## src/rtl/ibex_bus_guard.sv

```systemverilog
// rtl/ibex_bus_guard.sv - per-channel bus protocol guard for the Ibex instr/data ports
//
// Sits between the core's request/response ports and the interconnect. For each channel it
// tracks accepted-but-unanswered requests, throttles at MaxOutstanding, flags responses that
// arrive with nothing outstanding, times out silent responders, and generates/checks the 7-bit
// SECDED(39,32) bus integrity. Findings are kept as sticky per-channel status and summarised
// on two alert outputs.
//
// Ports:
//   clk_i, rst_ni          clock, asynchronous active-low reset
//   host_req_i             core request per channel
//   host_gnt_o             grant back to the core (dev grant qualified by the gated request)
//   host_rvalid_o          response valid to the core, spurious beats removed
//   host_err_o             response error to the core (device error or integrity mismatch)
//   host_wdata_i           core write data, 32 bits per channel
//   dev_req_o              gated request to the interconnect
//   dev_gnt_i              interconnect grant
//   dev_rvalid_i           interconnect response valid
//   dev_err_i              interconnect response error
//   dev_rdata_i            response data, 32 bits per channel
//   dev_rdata_intg_i       response check bits, 7 bits per channel
//   dev_wdata_intg_o       generated write check bits, 7 bits per channel
//   clr_i                  clear sticky status and timeout lock of a channel
//   outstanding_o          outstanding request count, CntW bits per channel
//   err_status_o           sticky {intg, timeout, spurious}, 3 bits per channel
//   alert_minor_o          one-cycle pulse on a clean device-error response
//   alert_major_o          level, set while any sticky status bit is set

module ibex_bus_guard #(
  parameter int unsigned NumChannels    = 2,
  parameter int unsigned MaxOutstanding = 2,
  parameter int unsigned TimeoutCycles  = 1024,
  parameter bit          IntgEnable     = 1'b1,
  parameter int unsigned CntW           = $clog2(MaxOutstanding + 1)
) (
  input  logic                        clk_i,
  input  logic                        rst_ni,
  input  logic [NumChannels-1:0]      host_req_i,
  output logic [NumChannels-1:0]      host_gnt_o,
  output logic [NumChannels-1:0]      host_rvalid_o,
  output logic [NumChannels-1:0]      host_err_o,
  input  logic [NumChannels*32-1:0]   host_wdata_i,
  output logic [NumChannels-1:0]      dev_req_o,
  input  logic [NumChannels-1:0]      dev_gnt_i,
  input  logic [NumChannels-1:0]      dev_rvalid_i,
  input  logic [NumChannels-1:0]      dev_err_i,
  input  logic [NumChannels*32-1:0]   dev_rdata_i,
  input  logic [NumChannels*7-1:0]    dev_rdata_intg_i,
  output logic [NumChannels*7-1:0]    dev_wdata_intg_o,
  input  logic [NumChannels-1:0]      clr_i,
  output logic [NumChannels*CntW-1:0] outstanding_o,
  output logic [NumChannels*3-1:0]    err_status_o,
  output logic                        alert_minor_o,
  output logic                        alert_major_o
);

  localparam int unsigned TmrW = (TimeoutCycles > 2) ? $clog2(TimeoutCycles) : 1;
  localparam logic [CntW-1:0] MaxCnt  = CntW'(MaxOutstanding);
  localparam logic [TmrW-1:0] TmrLast = TmrW'(TimeoutCycles - 1);
  localparam logic [TmrW-1:0] TmrPre  = TmrW'(TimeoutCycles - 2);

  // SECDED(39,32) encoder check bits: each bit is the parity of the data under one mask.
  function automatic logic [6:0] secded_enc(input logic [31:0] d);
    logic [6:0] c;
    c[0] = ^(d & 32'h2606BD25);
    c[1] = ^(d & 32'hDEBA8050);
    c[2] = ^(d & 32'h413D89AA);
    c[3] = ^(d & 32'h31234ED1);
    c[4] = ^(d & 32'hC2C1323B);
    c[5] = ^(d & 32'h2DCC624C);
    c[6] = ^(d & 32'h98505586);
    return c;
  endfunction

  logic [NumChannels-1:0]   w_minor_evt;
  logic [NumChannels*3-1:0] w_status_flat;
  logic                     r_alert_minor;
  logic                     r_alert_major;

  for (genvar g = 0; g < NumChannels; g++) begin : g_ch
    logic [CntW-1:0] r_count;
    logic [TmrW-1:0] r_timer;
    logic [2:0]      r_status;
    logic            r_lock;

    logic            w_full;
    logic            w_nonzero;
    logic            w_dev_req;
    logic            w_accept;
    logic            w_rsp;
    logic            w_spurious;
    logic            w_intg_bad;
    logic            w_timeout;
    logic [6:0]      w_intg_calc;

    always_comb begin
      w_full      = (r_count == MaxCnt);
      w_nonzero   = (r_count != '0);
      w_dev_req   = host_req_i[g] & ~w_full & ~r_lock;
      w_accept    = dev_gnt_i[g] & w_dev_req;
      w_rsp       = dev_rvalid_i[g] & w_nonzero;
      w_spurious  = dev_rvalid_i[g] & ~w_nonzero;
      w_intg_calc = secded_enc(dev_rdata_i[g*32 +: 32]);
      w_intg_bad  = IntgEnable && w_rsp && (w_intg_calc != dev_rdata_intg_i[g*7 +: 7]);
      // Fires on the edge where the timer steps onto its last value; it then holds there,
      // so a channel reports a given stall only once.
      w_timeout   = w_nonzero & ~w_rsp & (r_timer == TmrPre);
    end

    assign dev_req_o[g]             = w_dev_req;
    assign host_gnt_o[g]            = w_accept;
    assign host_rvalid_o[g]         = w_rsp;
    assign host_err_o[g]            = w_rsp & (dev_err_i[g] | w_intg_bad);
    assign dev_wdata_intg_o[g*7 +: 7] = IntgEnable ? secded_enc(host_wdata_i[g*32 +: 32]) : 7'd0;
    assign outstanding_o[g*CntW +: CntW] = r_count;
    assign w_status_flat[g*3 +: 3]  = r_status;
    // A device error only counts as a minor alert when the beat itself is trustworthy.
    assign w_minor_evt[g]           = w_rsp & dev_err_i[g] & ~w_intg_bad;

    always_ff @(posedge clk_i or negedge rst_ni) begin
      if (!rst_ni) begin
        r_count  <= '0;
        r_timer  <= '0;
        r_status <= 3'b000;
        r_lock   <= 1'b0;
      end else begin
        // Accept is gated by full and decrement by nonzero, so the counter cannot over/underflow.
        case ({w_accept, w_rsp})
          2'b10:   r_count <= r_count + CntW'(1);
          2'b01:   r_count <= r_count - CntW'(1);
          default: r_count <= r_count;
        endcase

        if (!w_nonzero || w_rsp) begin
          r_timer <= '0;
        end else if (r_timer != TmrLast) begin
          r_timer <= r_timer + TmrW'(1);
        end

        // Clear first, then OR in this cycle's events so a coincident event survives clr.
        r_status <= (clr_i[g] ? 3'b000 : r_status) | {w_intg_bad, w_timeout, w_spurious};
        r_lock   <= (clr_i[g] ? 1'b0 : r_lock) | w_timeout;
      end
    end
  end

  always_ff @(posedge clk_i or negedge rst_ni) begin
    if (!rst_ni) begin
      r_alert_minor <= 1'b0;
      r_alert_major <= 1'b0;
    end else begin
      r_alert_minor <= |w_minor_evt;
      r_alert_major <= |w_status_flat;
    end
  end

  assign err_status_o  = w_status_flat;
  assign alert_minor_o = r_alert_minor;
  assign alert_major_o = r_alert_major;

endmodule

```

## config.mk

```make
export PLATFORM = ihp-sg13g2
export DESIGN_NAME = ibex_bus_guard
export DESIGN_NICKNAME = d
export VERILOG_FILES = /design/src/rtl/ibex_bus_guard.sv
export SDC_FILE = /design/constraint.sdc
export NUM_CORES = 1
export LEC_CHECK = 0
export CAP_MARGIN = 20
export CORE_MARGIN = 24
export CORE_UTILIZATION = 25
export CTS_CLUSTER_SIZE = 4
export DETAILED_ROUTE_END_ITERATION = 8
export DONT_BUFFER_PORTS = 1
export SYNTH_ARGS = -nofsm -noshare
export SYNTH_HDL_FRONTEND = slang
export SYNTH_SLANG_ARGS = --single-unit
```

## constraint.sdc

```tcl
create_clock -name clk_i -period 3.2 [get_ports clk_i]
set_input_delay 0.32 -clock clk_i [delete_from_list [all_inputs] [get_ports clk_i]]
set_output_delay 0.32 -clock clk_i [all_outputs]
set_load 0.1 [all_outputs]
```

---- After elaboration in Yosys (flattened, before gate mapping) ----
Index checks and enable logic that the tools add are counted.
operators by class
  bitwise operators ....................... 36
  $add $sub $neg .......................... 6
  muxes and demuxes ....................... 10
  reductions and logical operators ........ 42
  equal/unequal tests ..................... 12
operator list
  kind                                              number
  XOR reduction 32 bit                              28
  two-way mux 10 bit                                4
  adder 10 x 1 -> 10 bit, second input constant     2
  AND 1 bit                                         20
  == test 10 bit, second input constant             2
  != test 10 bit, second input constant             2
  != test 7 bit                                     2
  nonzero test 2 bit                                6
  inverter 1 bit                                    10
  == test 2 bit, second input constant              4
  case mux 2 bit (2 select lines)                   2
  two-way mux 3 bit                                 2
  bitwise OR 3 bit                                  2
  OR reduction 6 bit                                1
  adder 2 x 1 -> 2 bit, second input constant       2
  == test 2 x 1 -> 1 bit, second input constant     2
  bitwise OR 1 bit                                  4
  subtractor 2 x 1 -> 2 bit, second input constant  2
  logical AND 1 bit                                 2
  logical NOT 1 bit                                 2
  logical OR 1 bit                                  2
  two-way mux 1 bit                                 2
  OR reduction 2 bit                                1
word-level totals
  flip-flop bits (word level) ............. 34
  output and inout port bits .............. 34
  word-level logic and storage cells ...... 116
  input bits .............................. 154

---- Longest topological paths before layout ----
Gate-level depths: netlist of the first run.
  word-level depth ........................ 7
  gate-level depth with buffers ........... 8

---- Worst setup path before layout of the first run ----
Ideal clock, no wire load.
  path type ............................... input to output
  start ................................... input port dev_rdata_i[49]
  end ..................................... output port host_err_o[1]
  buffers on the path ..................... 0
  slack ................................... 1.215 ns
  arrival ................................. 1.665 ns
  stages .................................. 8
  cell sequence ........................... xnor2_1 -> xnor2_1 -> xnor2_1 -> xnor2_1 -> or3_1 -> a22oi_1 -> and2_1 -> a21oi_1
on the way
  cells in the longest elaborated chain, start to end .. 5
ends and longest elaborated chain
  what                                     RTL line    RTL
  start: declaration                       47          input logic [NumChannels*32-1:0] dev_rdata_i,
  XOR reduction 32 bit (on tied branches)  65, 66, 68
  != test 7 bit (*)                        104         w_intg_bad = IntgEnable && w_rsp && (w_intg_calc != dev_rdata_intg_i[g*7 +: 7]);
  logical AND 1 bit (*)                    104
  bitwise OR 1 bit (*)                     113         assign host_err_o[g] = w_rsp & (dev_err_i[g] | w_intg_bad);
  AND 1 bit (*)                            113
  end: declaration                         41          output logic [NumChannels-1:0] host_err_o,
Mark *: on every way between the ends. The rest lies on a longest branch, timed or not.

---- Worst setup path in the final report of the first run ----
  start ................................... input port dev_rdata_i[4]
  end ..................................... output port host_err_o[0]
on the way
  cells in the longest elaborated chain, start to end .. 5
ends and longest elaborated chain
  what                                     RTL line
  XOR reduction 32 bit (on tied branches)  66, 68, 69
  != test 7 bit (*)                        104
  logical AND 1 bit (*)                    104
  bitwise OR 1 bit (*)                     113
  AND 1 bit (*)                            113
Marked as above.

==> results of run 1 <==
[stage by stage]
step           hold WS [ns]  setup slack, ns  util, %
4_1_cts               0.218             1.18     26.6
5_1_grt               0.208             1.02     26.6
6_report              0.226             1.23     26.6
3_3_place_gp          0.283             1.23     25.7
3_5_place_dp          0.285             1.19     25.7
2_1_floorplan         0.269             1.21        -
[worst paths after layout]
kind | startpoint | to | slack (ns)
worst max-delay path | dev_rdata_i[4] | host_err_o[0] | 1.23
worst min-delay path | clr_i[1] | g_ch[1].r_lock | 0.23
worst max register to register | g_ch[1].r_count[0] | alert_minor_o | 1.42
worst min register to register | g_ch[0].r_lock | g_ch[0].r_lock | 0.29
max in group asynchronous | rst_ni | g_ch[1].r_count[1] | 2.92
min in group asynchronous | rst_ni | g_ch[0].r_count[1] | 0.25
[cell usage in the layout, fill, tap and decap left out, drive strengths merged]
master    n
a22oi     3
and2      4
nand2b    1
a221oi    2
a21oi     8
nand2    13
nor2     24
dfrbpq   34
nor2b     6
or2       2
o21ai    14
and4      2
nand3b    3
xnor2   253
nor3      8
nand3    15
or3       4
inv      24
nand4     2
nor4      1
buf      15
xor2     35
[state kept, by name (all words and copies together), names as in the netlist]
register       count
g_ch.r_status      6
alert_major_o      1
g_ch.r_timer      20
g_ch.r_lock        2
g_ch.r_count       4
alert_minor_o      1
[power by group]
| part | switching (uW) | internal [uW] | total (uW) |
|---|---|---|---|
| logic | 826 | 331 | 1160 |
| clock network | 118 | 212 | 331 |
| registers | 254 | 677 | 931 |
[critical path, stage by stage]
cell and delay (ns):
xor2_1 0.15, xnor2_1 0.12, xnor2_1 0.11, xnor2_1 0.11, or3_1 0.16, a221oi_1 0.24
a21oi_1 0.11, buf_1 0.32
[logic make-up (layout without fill, tap and decap cells)]
kind of cell,Yosys count,count (layout)
xor+xnor,288,288
simple gates,85,85
flops,34,34
buf+inv,29,39
compound gates,27,27
[area by class of cell]
| cell class | count | share of cell area [%] |
|---|---|---|
| multi-input cells | 400 | 71.7 |
| flip-flops and latches | 34 | 23.0 |
| clock buffers | 9 | 2.93 |
| inverters | 18 | 1.35 |
| repair buffers | 6 | 0.602 |
| clock inverters | 6 | 0.451 |
[routing by layer]
layer / vias up / track usage (%)
Metal2: 1254 / 12.6
Metal4: 0 / 0
Metal3: 14 / 6.77
Metal5: - / 0
Metal1: 1492 / -
==> results.md, run 1 <==
* Cell total after placement at ~460
* Period utilization at 61.6%
* Mux contribution to synthesized area at 0%
* Hpwl dp at around 15,000 um
* Die ar. at 0.0465 mm2
* Drt initial violations at 100
* Antenna Nets Post-Route at 0
* DRC viols at 0
* Critical Path Start Type: input port
* Share of layout cells above drive strength 1 at 1.90%
* DR vias at around 2,800
* Post-synthesis net count at a little over 600
* TritonCTS clock tree: built
* CTS buffer count at 9
* Worst IR Drop VDD at 2.13 mV
* Largest family of logic cells by synthesized area: XOR/XNOR gates
* Ys Warns at 1
* Slew Limit Fails at 0
* Insertion delay to the later sink of the worst-skew pair at 0.17 ns
* CP arrival at about 1.7 ns
* Leakage power at 1.27 uW
* Tot Pwr at between 2000 and 2500 uW
* All-Layer GR Usage at approximately 4.7%
* Slew headroom at 64.1%
* Area grow syn2layout at 2.97%
* Final setup vio count at 0
* Vias in the first global route at just over 3,000
* ANT cells at 0
* Max-cap check violation count at 0
* Synth Flop Type: dfrbpq_1
* Synth cell types at 22
* Wire length on Metal3 at 6260 um
* Core region area at 0.0272 mm2
* Standard-cell rows at 43
* Area of the multi-input gates at 0.00519 mm2
* # fillers at 1,913
* Die H at 216 um
* Antenna violations before repair at 0
* DRT Metal2 WL at 10,000 um
* Post-synthesis area per instance at 15.2 um2
* H-tree depth at 3
* CP required at 2.88 ns
* IO buf count at 0
* Clk_skew at 0.00279 ns
* CTS Hold Bufs at 0
* Synth Instances at 463
* Largest net degree at the start of global routing at 35
* Hold Fails Final Rpt at 0
* Worst Reg-to-Reg Cells at 4
* Clk buf depth at 2
* Clk pin slew, worst setup/hold paths at about 0.03 ns
* CP endpoint kind: primary output
* Max Used Layer: Metal4
* Starting Density at about 26%
* RSZ-0062 raised after global routing: false
* Largest area contributor in the netlist: xnor2_1
* Slew @ Worst Pin at approximately 0.90 ns
* Root Buffer: buf_8
* Post-synthesis compound-gate area fraction at roughly 3.7%
* CTS sink cnt at 34
* Mapped Area at 0.00703 mm2
* CP Max Fanout at 3
* Count leader, synth: xnor2_1
* Critical path class: in2out
* Pwr Density at 334 mW/mm2
* WHS Path Cells at 1
* Pins over their fanout limit at 0
* Hold Crit Class: in2reg
* Share of the synthesized area in the top cell type at between 50% and 60%
* Setup Buffers After CTS at 0
* Simple-gate area share of the yosys netlist at 10.6%
* Setup TNS at 0 ns
* First-pass GRT wire length at 23,200 um
* Placed cell area at 0.00699 mm2
* FF+latch count, synth at 34
* Ports at 188
* Placer Congestion at ~0.58
* Most common library cells after synthesis: xnor2_1 (253), xor2_1 (35), dfrbpq_1 (34)
* Post-synthesis sequential area ratio at 23.7%
* Xor-xnor portion of the synthesized cell area at just under 60%
* Drt pass-1 iters at 4
* Design area at 0.00724 mm2
* DR WL/cell at ~35 um
* DR WL Metal4 at 39 um
* Die X at 216 um
* DR vias/cell at 5.84
* N_taps at 0
* Post-CTS Resized at 0
* Final min period at 1.97 ns
* Wirelength, routed at 16,300 um
* Synth top area cells: xnor2_1 (52%), dfrbpq_1 (24%), xor2_1 (7.2%)
* Status: finished, final reports clean
* Final net count at 623
* Finished Layout Cells at around 470
* Grt total ovfl at 0
* FF+latch area at 0.00167 mm2
* FMAX at 0.507 GHz
No activity file was read; power rests on OpenSTA's default activity.
==> inputs of run 2 (changes only) <==
--- a/config.mk
+++ b/config.mk
@@ -5,6 +5,7 @@
 export SDC_FILE = /design/constraint.sdc
 export NUM_CORES = 1
 export LEC_CHECK = 0
+export ABC_AREA = 1
 export CAP_MARGIN = 20
 export CORE_MARGIN = 24
 export CORE_UTILIZATION = 25
==> constraint.sdc (replaced) <==
create_clock -name clk_i -period 1.8 [get_ports clk_i]
set_input_delay 0.18 -clock clk_i [delete_from_list [all_inputs] [get_ports clk_i]]
set_output_delay 0.18 -clock clk_i [all_outputs]
set_load 0.1 [all_outputs]
==> results.md, run 2 <==
* Root Buffer: buf_8
* IO buf count at 0
* RSZ-0062 raised after global routing: false
* Tot Pwr at 4630 uW
* Share of the synthesized area in the top cell type at 43.8%
* Wirelength, routed at ~19,000 um
* ANT cells at 0
* Slowest cell on crit path: xnor2_1
* Vias in the first global route at 4,101
* Starting Density at 25.7%
* Worst R2R Start: g_ch[0].r_timer[0]
* Grt total ovfl at 0
* Pins over their fanout limit at 0
* DR WL Metal4 at 160 um
* Antenna Nets Post-Route at 0
* Ports at 188
* FMAX at 0.671 GHz
* Min-delay src: clr_i[1]
* First-pass GRT wire length at 29,200 um
* Die X at around 230 um
* Largest net degree at the start of global routing at 35
* WHS Path Cells at 1
* Synth Instances at 662
* Most used cell, CP: xnor2_1
* FF+latch count, synth at 34
* Critical path class: in2out
* Synth Flop Type: dfrbpq_1
* Worst-path cell chain: xnor2_1, xnor2_1, xnor2_1, xnor2_1, nand2_1, nor2_1, nand3_1, nand2_1, nand2_1, buf_8
* Final net count at 840
* Clk buf depth at 2
* CP arrival at 1.31 ns
* Hpwl dp at ~18,000 um
* Period utilization at 82.8%
* Placer Congestion at 0.609
* CP peak stage delay at about 0.16 ns
* # fillers at roughly 2,400
* CTS buffer count at 9
* Hold Fails Final Rpt at 0
* Slew Limit Fails at 0
* Largest regs: g_ch.r_timer (20), g_ch.r_status (6), g_ch.r_count (4)
* Final setup vio count at 0
* Clk pin slew, worst setup/hold paths at approximately 0.030 ns
* Leading cell type in the layout, fill and taps excluded: xnor2_1
* Worst Reg-to-Reg Cells at 12
* Pwr Density at 511 mW/mm2
* Core region area at 0.0339 mm2
* Area grow syn2layout at 3.87%
* Post-synthesis net count at 816
* Synth cell types at 29
* Leakage power at 1.58 uW
* Max FFs per register at 20
* Ys Warns at 1
* Post-CTS Resized at 0
* Largest area contributor in the netlist: xnor2_1
* DR vias at approximately 3,800
* Max-cap check violation count at 0
* Hold Crit Class: in2reg
* DRC viols at 0
* All-Layer GR Usage at ~4.6%
* Status: finished, final reports clean
* Synth top area cells: xnor2_1 (44%), dfrbpq_1 (19%), nand2_1 (8.6%)
* Drt pass-1 iters at 5
* CTS sink cnt at 34
* Standard-cell rows at 48
* Count leader, synth: xnor2_1
* DR vias/cell at 5.54
* Die ar. at 0.0551 mm2
* Setup Buffers After CTS at 0
* Insertion delay to the later sink of the worst-skew pair at 0.17 ns
* CP required at 1.62 ns
* CP Max Fanout at 3
* Setup TNS at 0 ns
* Clk_skew at 0.00219 ns
* CP endpoint kind: primary output
* Share of layout cells above drive strength 1 at under 10%
* Biggest register: g_ch.r_timer
* Post-synthesis area per instance at 13.2 um2
* Slew headroom at approximately 80%
* Drt initial violations at 177
* TritonCTS clock tree: built
* DR WL/cell at 27.8 um
* Worst IR Drop VDD at 8.14 mV
* Antenna violations before repair at 0
* Die H at 235 um
* Mapped Area at 0.00872 mm2
* Worst setup path start: dev_rdata_i[50]
* Most common library cells after synthesis: xnor2_1 (263), nand2_1 (103), inv_1 (63)
* Core Util, Final at 26.7%
* Final min period at 1.49 ns
* N_taps at 0
* H-tree depth at 3
* DRT Metal2 WL at 10,900 um
* Highest-count cells in the layout ignoring fill and taps: xnor2_1 (263), nand2_1 (103), inv_1 (69)
* Post-synthesis sequential area ratio at 19.1%
* CTS Hold Bufs at 0
* Critical Path Start Type: input port
* Slew @ Worst Pin at 0.473 ns
* Wire length on Metal3 at 8090 um
==> run 2: cell count changes in the layout (fill, tap and decap cells not counted), sizes merged, moves of 4 or more <==
cell	previous run	this run
nand2	13	107
nand3	15	38
nor2	24	19
or3	4	0
a21oi	8	18
and2	4	0
inv	24	70
xnor2	253	263
o21ai	14	19
nand2b	1	17
xor2	35	48
buf	15	35
==> run 2: kinds of logic after synthesis <==
group | synth area share (%)
XOR/XNOR | 51.7
AND/OR/NAND/NOR | 18.7
buffers and inverters | 5.76
AO/OA/AOI/OAI | 4.66
flip-flops | 19.1
==> run 2: report_power, final <==
part	internal, uW	total [uW]	switching [uW]
Clock	376	588	211
Combinational	808	2630	1820
Sequential	1200	1410	217
==> run 2: worst paths after layout <==
check                                     end  slack (ns)
min in group asynchronous  g_ch[0].r_timer[2]        0.11
min                            g_ch[1].r_lock        0.09
max reg2reg                g_ch[0].r_timer[1]        0.53
max in group asynchronous  g_ch[1].r_timer[8]        1.65
min reg2reg                    g_ch[0].r_lock        0.30
max                             host_err_o[1]        0.31
==> run 2: area by class of cell <==
cell class	instances	area, um2	share of cell area [%]
multi-input combinational	551	6560	72.3
clock inverter	6	32.7	0.360
timing repair buffer	26	245	2.70
clock buffer	9	212	2.34
sequential	34	1670	18.4
inverter	64	350	3.86
==> run 2: layer usage <==
metal   share of wire [%]  up-vias  GRT usage (%)
Metal5              0.036        -              0
Metal3                 42       31           7.12
Metal2                 57     1671           12.0
Metal1                  -     2117              -
Metal4               0.83        2              0
==> run 2: stage by stage <==
stage	setup slack [ns]	area [um2]	hold WS [ns]	std cells
4_1_cts	0.200	9060	0.0875	690
2_1_floorplan	0.226	8720	0.254	662
3_5_place_dp	0.206	8820	0.262	675
3_3_place_gp	0.239	8820	0.262	675
5_1_grt	0.0785	9060	0.0912	690
6_report	0.309	9060	0.0914	690
==> run 2: worst max-delay path, delay by kind of cell <==
family / cells / cell delay (ns)
xor+xnor: 4 / 0.56
simple gates: 5 / 0.44
buf+inv: 1 / 0.12
